[config.mk]
export PLATFORM = asap7
export DESIGN_NAME = inta_sequencer
export DESIGN_NICKNAME = d
export VERILOG_FILES = /design/src/rtl/inta_sequencer.sv
export SDC_FILE = /design/constraint.sdc
export NUM_CORES = 1
export LEC_CHECK = 0
export BUFFER_PORTS_ARGS = -buffer_cell BUFx4_ASAP7_75t_R
export CAP_MARGIN = 20
export CORE_ASPECT_RATIO = 1.25
export CORE_UTILIZATION = 58
export CORNER = TC
export CTS_CLUSTER_SIZE = 24
export DETAILED_ROUTE_END_ITERATION = 16
export GPL_TIMING_DRIVEN = 0
export PLACE_DENSITY = 0.85
export SLEW_MARGIN = 20
export SYNTH_ARGS = -nofsm -noshare
export SYNTH_HDL_FRONTEND = slang
export SYNTH_SLANG_ARGS = --single-unit
[constraint.sdc]
# times in ps, capacitances in fF
create_clock -name clk -period 560 [get_ports clk]
set_clock_uncertainty 10 [all_clocks]
set_input_delay 112 -clock clk [delete_from_list [all_inputs] [get_ports clk]]
set_output_delay 112 -clock clk [all_outputs]
set_load 5 [all_outputs]
[src/rtl/inta_sequencer.sv]
// inta_sequencer
// Generates the two-pulse interrupt-acknowledge handshake of an 8080/8259
// style interrupt controller. When the synchronised INT line is high and the
// CPU interrupt-enable flag is set, inta_n is driven low twice: INTA_LOW clk
// cycles each, with INTA_GAP high cycles between them. The controller's data
// bus is sampled on the last edge of the second pulse. That byte is offered
// to the consumer through a valid/ready handshake. The block then waits for
// INT to drop, so that one INT assertion yields exactly one vector.
//
// Ports
//   clk        in   single clock, rising-edge active
//   reset_n    in   asynchronous active-low reset
//   int_req    in   INT from the interrupt controller (asynchronous to clk)
//   if_enable  in   CPU interrupt-enable flag, only sampled in IDLE
//   data_in    in   [7:0] controller data bus, captured at end of pulse 2
//   inta_n     out  registered active-low acknowledge strobe
//   vec_valid  out  captured vector available
//   vec_data   out  [7:0] captured vector, stable while vec_valid=1
//   vec_ready  in   consumer accepts the vector when vec_valid=1
//   busy       out  high whenever the FSM is not in IDLE
//
// Legal parameter range: INTA_LOW 1..15, INTA_GAP 1..15.

module inta_sequencer #(
  parameter int unsigned INTA_LOW = 2,
  parameter int unsigned INTA_GAP = 2
) (
  input  logic       clk,
  input  logic       reset_n,
  input  logic       int_req,
  input  logic       if_enable,
  input  logic [7:0] data_in,
  output logic       inta_n,
  output logic       vec_valid,
  output logic [7:0] vec_data,
  input  logic       vec_ready,
  output logic       busy
);

  localparam logic [2:0] S_IDLE    = 3'd0;
  localparam logic [2:0] S_PULSE1  = 3'd1;
  localparam logic [2:0] S_GAP     = 3'd2;
  localparam logic [2:0] S_PULSE2  = 3'd3;
  localparam logic [2:0] S_DELIVER = 3'd4;
  localparam logic [2:0] S_RELEASE = 3'd5;

  // Counter reload values. Each phase lasts load+1 cycles, because the
  // phase-ending edge is the one on which the counter is already zero.
  localparam logic [3:0] LOW_LOAD = 4'(INTA_LOW - 1);
  localparam logic [3:0] GAP_LOAD = 4'(INTA_GAP - 1);

  logic       sync1_q;
  logic       sync2_q;
  logic       int_s;

  logic [2:0] state_q, state_d;
  logic [3:0] cnt_q, cnt_d;
  logic       inta_n_q, inta_n_d;
  logic       vec_valid_q, vec_valid_d;
  logic [7:0] vec_data_q, vec_data_d;

  // int_req is asynchronous to clk, so only this two-flop synchronised copy
  // is used internally. This is why a start can happen no earlier than the
  // third edge after INT rises.
  always_ff @(posedge clk or negedge reset_n) begin
    if (!reset_n) begin
      sync1_q <= 1'b0;
      sync2_q <= 1'b0;
    end else begin
      sync1_q <= int_req;
      sync2_q <= sync1_q;
    end
  end

  assign int_s = sync2_q;

  // Next-state logic. inta_n is computed together with the state change, so
  // the registered strobe switches on the same edge that the FSM enters or
  // leaves a pulse. After IDLE, neither int_s nor if_enable is examined until
  // RELEASE. A sequence that has started therefore always runs to
  // completion.
  always_comb begin
    state_d     = state_q;
    cnt_d       = cnt_q;
    inta_n_d    = inta_n_q;
    vec_valid_d = vec_valid_q;
    vec_data_d  = vec_data_q;

    case (state_q)
      S_IDLE: begin
        inta_n_d = 1'b1;
        if (int_s && if_enable) begin
          state_d  = S_PULSE1;
          cnt_d    = LOW_LOAD;
          inta_n_d = 1'b0;
        end
      end

      S_PULSE1: begin
        if (cnt_q == 4'd0) begin
          state_d  = S_GAP;
          cnt_d    = GAP_LOAD;
          inta_n_d = 1'b1;
        end else begin
          cnt_d = cnt_q - 4'd1;
        end
      end

      S_GAP: begin
        if (cnt_q == 4'd0) begin
          state_d  = S_PULSE2;
          cnt_d    = LOW_LOAD;
          inta_n_d = 1'b0;
        end else begin
          cnt_d = cnt_q - 4'd1;
        end
      end

      S_PULSE2: begin
        if (cnt_q == 4'd0) begin
          state_d     = S_DELIVER;
          inta_n_d    = 1'b1;
          vec_valid_d = 1'b1;
          vec_data_d  = data_in;
        end else begin
          cnt_d = cnt_q - 4'd1;
        end
      end

      S_DELIVER: begin
        if (vec_ready) begin
          state_d     = S_RELEASE;
          vec_valid_d = 1'b0;
        end
      end

      S_RELEASE: begin
        if (!int_s) begin
          state_d = S_IDLE;
        end
      end

      default: begin
        state_d     = S_IDLE;
        cnt_d       = 4'd0;
        inta_n_d    = 1'b1;
        vec_valid_d = 1'b0;
      end
    endcase
  end

  // State registers. Reset is asynchronous, so that a reset in the middle of
  // a pulse releases inta_n immediately and drops any vector that is not yet
  // complete.
  always_ff @(posedge clk or negedge reset_n) begin
    if (!reset_n) begin
      state_q     <= S_IDLE;
      cnt_q       <= 4'd0;
      inta_n_q    <= 1'b1;
      vec_valid_q <= 1'b0;
      vec_data_q  <= 8'h00;
    end else begin
      state_q     <= state_d;
      cnt_q       <= cnt_d;
      inta_n_q    <= inta_n_d;
      vec_valid_q <= vec_valid_d;
      vec_data_q  <= vec_data_d;
    end
  end

  assign inta_n    = inta_n_q;
  assign vec_valid = vec_valid_q;
  assign vec_data  = vec_data_q;
  assign busy      = (state_q != S_IDLE);

endmodule

==> results of run 1 <==
critical path, cell delays in order (launching register included):
cell and delay [ps]:
DFFASRHQNx1 67, BUFx3 34, NAND2x1 24, OR2x2 25
BUFx4 28
metrics by stage:
stage	hold WS [ps]	instance area, um^2	instances	worst slack, ps
after floorplan	36.6	14.8	114	296
after global placement	37.5	18.4	177	271
after detailed placement	37.9	18.4	177	268
after CTS	36.5	18.6	181	213
after global routing	38.4	18.6	181	203
final	36.3	18.6	181	213
power groups by stage:
| stage | combinational [mW] | clock [mW] | sequential [mW] |
|---|---|---|---|
| after global routing | 0.151 | 0.0205 | 0.0671 |
| final | 0.146 | 0.0189 | 0.0662 |
| after floorplan | 0.116 | 0 | 0.0666 |
| after detailed placement | 0.146 | 0 | 0.0676 |
| after CTS | 0.147 | 0.0192 | 0.0664 |
| after global placement | 0.144 | 0 | 0.0673 |
Yosys cell counts, drive strengths merged (2+ instances only):
master / number
NAND2: 5
OR2: 2
BUF: 6
AOI21: 3
NOR2: 2
OAI21: 2
OR4: 3
OA21: 4
XNOR2: 2
INV: 17
AND4: 4
AND2: 8
DFFASRHQN: 19
AO21: 12
registers in the layout (all words and copies together) (netlist names):
register and count:
cnt_q 4, sync1_q 1, state_q 3, int_s 1, vec_valid 1, vec_data 8, inta_n 1
cell type report:
cell class,count,area share
buffer,6,0.0367
clock buffer,4,0.0156
inverter,17,0.0407
multi-input combinational,53,0.288
sequential,19,0.386
tap,40,0.0625
tie,19,0.0446
timing repair buffer,23,0.126
final timing paths:
path	endpoint	cells after the start	slack, ps
max in group asynchronous	inta_n	1	447
min in group asynchronous	int_s	1	56
worst max register to register	cnt_q[2]	6	283
worst min register to register	int_s	1	36
worst max-delay path	busy	4	213
worst min-delay path	int_s	1	36
cells by family (layout without fill, tap and decap cells):
group,count (synthesis),in the layout
flip-flops,19,19
AND/OR/NAND/NOR,25,25
buffers and inverters,23,50
AO/OA/AOI/OAI,25,25
XOR/XNOR,2,2
adder cells (fa/ha/maj),1,1
other,1,19
layout by cell type, fill, tap and decap left out, types with 2 or more instances in the layout:
| master | count |
|---|---|
| BUFx4 | 23 |
| INVx1 | 16 |
| NAND2x1 | 5 |
| OAI21x1 | 2 |
| TIEHIx1 | 19 |
| BUFx2 | 5 |
| AND4x1 | 2 |
| AND2x2 | 8 |
| BUFx3 | 2 |
| AOI21x1 | 3 |
| BUFx6f | 3 |
| OA21x2 | 4 |
| OR2x2 | 2 |
| NOR2x1 | 2 |
| AND4x2 | 2 |
| OR4x1 | 3 |
| DFFASRHQNx1 | 19 |
| XNOR2x2 | 2 |
| AO21x1 | 12 |
layer usage:
metal | up-vias | track usage
M1 | 380 | -
M2 | 497 | 0.119
M3 | 60 | 0.144
M4 | 25 | 0.0183
M5 | 0 | 0.0332
M6 | 0 | 0
M7 | - | 0
==> flow_summary.ini, run 1 <==
[outcome]
status = complete, no violations

[global_routing]
grt_pass1_wl_um = 402
track_usage = 0.0648
grt_max_degree = 20
grt_pass1_vias = 969
overflow = 0

[flow_run]
max_cap_violations = 0

[logic_synthesis]
synth_top_flop_cell = DFFASRHQNx1
synth_xor_area_frac = 0.0228
synthAdderAreaFrac = 0.0104
ys_seq_elements = 19
synth_comb_area_leader = compound AO/OA/AOI/OAI gates
ys_seq_area_frac = 0.512
ys_types = 25
synth_cells = 96
yosys.area.top_type_share = 0.512
avgSynthCellArea_um2 = 0.146
ys_async_sr_fraction = 1.00
synth_area_leader_cell = DFFASRHQNx1
syn_area_um2 = 14.1
synthSimpleGateAreaFrac = 0.165
synth_area_leaders = DFFASRHQNx1, AO21x1, AND2x2
synth_compound_area_frac = 0.184
synth_warnings = 1

[detailed_routing]
drc = 0
drtAntennaViolNets = 0
wl_per_cell_um = 1.34
drt-total-wl_um = 242
m3_wirelength_um = 126
drt-m2-wl_um = 79
via_per_inst = 5.31
drtPass1Iterations = 3
dr.max_layer_used = M5
first_iter_violations = 8
routed-via-count = 962
wl_m4_um = 17

[sta]
maxSlewViolCount = 0
tightest_slew_ps = 46.7
rsz0062_at_grt = no
fmax_mhz = 2880
hold_viol_final = 0
setup-tns-final_ps = 0
setup_viol = 0
fin_crit_sh = 0.619
min_period_ps = 347
relSlewSlack = 0.854

[placement]
io_buffers = 23
hpwl_um = 190
gp_congestion = 0.479

[floorplanning]
core_area_um2 = 23.6
initial_utilization = 0.595
num_rows = 20
io_pins = 24
die_y_um = 7.50
die_w_um = 6.40
dieArea_um2 = 48.0

[power]
vdd_drop_max_uv = 5120
sw_frac_of_total = 0.407
power_switching_mw = 0.0942
p_comb_frac = 0.632
p_leak_nw = 13.0
cellPowerDensity_mw_per_mm2 = 12400
p_int_mw = 0.137
p_clk_frac = 0.082
finalPower_mw = 0.232
seqPwrFrac = 0.286

[clock_tree]
clk_path_buf_depth = 2
path_clk_slew_ps = 30
cts_setup_buffers = 0
cts_tree = built
insertion_delay_ps = 45
cts-resized-gates = 0
cts.htree.levels = 1
numCtsBuffers = 3
cts_sinks = 19
cts_root_buffer = BUFx2
holdBufCountCts = 0

[setup_path]
critical_path_peak_fanout = 10
reg2reg_from = cnt_q[0]
startpoint = state_q[0]
critPathKind = reg -> out
crit_path_start_kind = flop
cp-end-kind = output pin
crit_required_ps = 438
cp_data_arrival_time_ps = 225

[layout]
multiInputGateArea_um2 = 5.37
synthToLayoutAreaGrowth_pct = 32.7
final_util = 0.790
drive_gt1_frac = 0.383
nets = 155
seqCellArea_um2 = 7.20
antennaDiodeCount = 0
fillerInstances = 116

[hold_path]
hp-start = sync1_q
hold_path_class = reg -> reg
Note: power is estimated with default switching activity, not from simulation.
==> run 2: changes to the inputs <==
--- a/config.mk
+++ b/config.mk
@@ -5,15 +5,16 @@
 export SDC_FILE = /design/constraint.sdc
 export NUM_CORES = 1
 export LEC_CHECK = 0
+export ABC_AREA = 1
 export BUFFER_PORTS_ARGS = -buffer_cell BUFx4_ASAP7_75t_R
 export CAP_MARGIN = 20
 export CORE_ASPECT_RATIO = 1.25
-export CORE_UTILIZATION = 58
+export CORE_UTILIZATION = 50
 export CORNER = TC
 export CTS_CLUSTER_SIZE = 24
 export DETAILED_ROUTE_END_ITERATION = 16
 export GPL_TIMING_DRIVEN = 0
-export PLACE_DENSITY = 0.85
+export PLACE_DENSITY = 0.76
 export SLEW_MARGIN = 20
 export SYNTH_ARGS = -nofsm -noshare
 export SYNTH_HDL_FRONTEND = slang
==> constraint.sdc (replaced) <==
# times in ps, capacitances in fF
create_clock -name clk -period 280 [get_ports clk]
set_clock_uncertainty 10 [all_clocks]
set_input_delay 56 -clock clk [delete_from_list [all_inputs] [get_ports clk]]
set_output_delay 56 -clock clk [all_outputs]
set_load 5 [all_outputs]
==> flow_summary.ini, run 2 <==
[detailed_routing]
drc = 0
wl_m4_um = 18
first_iter_violations = 13
drtAntennaViolNets = 0
m3_wirelength_um = 159
drt-m2-wl_um = 102
routed-via-count = 1156
drt-total-wl_um = 295
wl_per_cell_um = 1.36
drtPass1Iterations = 3
via_per_inst = 5.33

[placement]
io_buffers = 23
hpwl_um = 234
gp_congestion = 0.491

[logic_synthesis]
synth_area_leader_cell = DFFASRHQNx1
ys_seq_area_frac = 0.408
yosys.area.top_type_share = 0.408
synthTopCellsByCount = DFFASRHQNx1, INVx1, OAI21x1, NAND2x1, AND3x1
synth_warnings = 1
avgSynthCellArea_um2 = 0.148
synth_area_leaders = DFFASRHQNx1, OAI21x1, NAND2x2
ys_seq_elements = 19
synth_cells = 119
synth_top_flop_cell = DFFASRHQNx1
syn_area_um2 = 17.7
ys_async_sr_fraction = 1.00
ys_types = 26

[setup_path]
crit_path_start_kind = flop
crit_required_ps = 214
cp_data_arrival_time_ps = 206
cp-end-kind = output pin
critPathKind = reg -> out
critical_path_peak_fanout = 6

[clock_tree]
path_clk_slew_ps = 32
cts_sinks = 19
clk_path_buf_depth = 2
numCtsBuffers = 3
cts.htree.levels = 1
insertion_delay_ps = 45
cts_root_buffer = BUFx2
cts_tree = built

[power]
p_leak_nw = 15.4
vdd_drop_max_uv = 8710
sw_frac_of_total = 0.489
p_clk_frac = 0.065
power_switching_mw = 0.289
cellPowerDensity_mw_per_mm2 = 26000
p_int_mw = 0.301
seqPwrFrac = 0.245
finalPower_mw = 0.590
p_comb_frac = 0.690

[layout]
final_common_cell = BUFx4
final_cell_mix = BUFx4, INVx1, DFFASRHQNx1, TIEHIx1, OAI21x1
antennaDiodeCount = 0
nets = 183
synthToLayoutAreaGrowth_pct = 28.7
fillerInstances = 191
drive_gt1_frac = 0.373
largest_reg_flops = 8

[floorplanning]
initial_utilization = 0.520
num_rows = 24
io_pins = 24
die_w_um = 7.32
dieArea_um2 = 63.2
core_area_um2 = 33.9
die_y_um = 8.64

[global_routing]
grt_pass1_wl_um = 503
grt_max_degree = 20
overflow = 0
grt_pass1_vias = 1171
track_usage = 0.0627

[sta]
setup-tns-final_ps = 0
hold_viol_final = 0
relSlewSlack = 0.800
tightest_slew_ps = 63.9
maxSlewViolCount = 0
setup_viol = 0
rsz0062_at_grt = no
fmax_mhz = 3680
min_period_ps = 272
fin_crit_sh = 0.971

[outcome]
status = complete, no violations

[hold_path]
hold_path_class = in -> reg

[flow_run]
max_cap_violations = 0
run 2: changes by cell type after synthesis, moves of 3 or more:
cell / previous run / this run
NOR2x1: 2 / 6
NAND2x2: 0 / 6
AND3x1: 1 / 8
OAI21x1: 2 / 12
AO21x1: 12 / 3
INVx1: 16 / 19
AND2x2: 8 / 0
OA21x2: 4 / 1
AO21x2: 0 / 7
NOR2x2: 0 / 4
NOR3x1: 0 / 3
NAND2x1: 5 / 9
OR4x1: 3 / 0
BUFx6f: 3 / 0
run 2: worst paths after layout:
check,start,end,slack (ps),cells past startpoint
min in group asynchronous,reset_n,vec_data[0],16,2
max in group asynchronous,reset_n,inta_n,209,2
worst min register to register,sync1_q,int_s,36,1
worst max-delay path,state_q[1],busy,8,4
worst min-delay path,int_req,sync1_q,3,1
worst max register to register,cnt_q[0],cnt_q[2],18,6
run 2: timing repair:
item,4_1_cts,5_1_grt
endpoints found under the setup margin,1,1
pin swaps,1,0
setup buffers,4,1
hold buffers,0,1
endpoints found under the hold margin,0,8
resized for setup,1,0
run 2: power groups by stage:
stage | clock network (mW) | registers, mW | logic [mW]
2_1_floorplan | 0 | 0.152 | 0.327
3_3_place_gp | 0 | 0.153 | 0.388
3_5_place_dp | 0 | 0.155 | 0.393
4_1_cts | 0.0390 | 0.144 | 0.413
5_1_grt | 0.0409 | 0.147 | 0.427
6_report | 0.0382 | 0.145 | 0.408
run 2: critical path, cell delays in order, from the launching register on:
cell and delay [ps]:
DFFASRHQNx1 77, INVx4 26, NOR2x2 17, INVx1 10
BUFx4 29
run 2: cells by family (layout without fill, tap and decap cells):
logic type	Yosys count	count (layout)	synth area share
and+or+nand+nor	39	39	0.266
AOI/OAI and AO/OA	30	30	0.195
buffers and inverters	28	60	0.111
DFF	19	19	0.408
xor gates and xnor gates	2	2	0.0182
other	1	19	0.00248
run 2: cell type report:
| type | instances | area [um^2] | area share |
|---|---|---|---|
| Inverter | 25 | 1.31 | 0.0577 |
| Tie cell | 19 | 0.831 | 0.0366 |
| Sequential cell | 19 | 7.20 | 0.317 |
| Buffer | 2 | 0.379 | 0.0167 |
| Timing Repair Buffer | 29 | 2.86 | 0.126 |
| Multi-Input combinational cell | 71 | 8.46 | 0.372 |
| Clock buffer | 4 | 0.292 | 0.0128 |
| Tap cell | 48 | 1.40 | 0.0616 |
run 2: stage by stage:
| step | hold WS, ps | util | setup WS, ps | cell area, um^2 | std cells |
|---|---|---|---|---|---|
| 2_1_floorplan | 19.3 | - | 30.0 | 18.4 | 137 |
| 3_3_place_gp | 37.2 | 0.654 | 18.5 | 22.2 | 208 |
| 3_5_place_dp | 37.5 | 0.654 | 15.1 | 22.2 | 208 |
| 4_1_cts | 0.357 | 0.672 | 0.307 | 22.8 | 216 |
| 5_1_grt | 0.134 | 0.670 | 2.40 | 22.7 | 217 |
| 6_report | 2.89 | 0.670 | 8.15 | 22.7 | 217 |
run 2: metal layers:
layer / share of wire / track usage / up-vias
M2: 0.35 / 0.128 / 639
M3: 0.54 / 0.133 / 46
M6: 0 / 0 / 0
M4: 0.061 / 0.0164 / 18
M1: - / - / 453
M7: 0 / 0 / -
M5: 0.047 / 0.0255 / 0
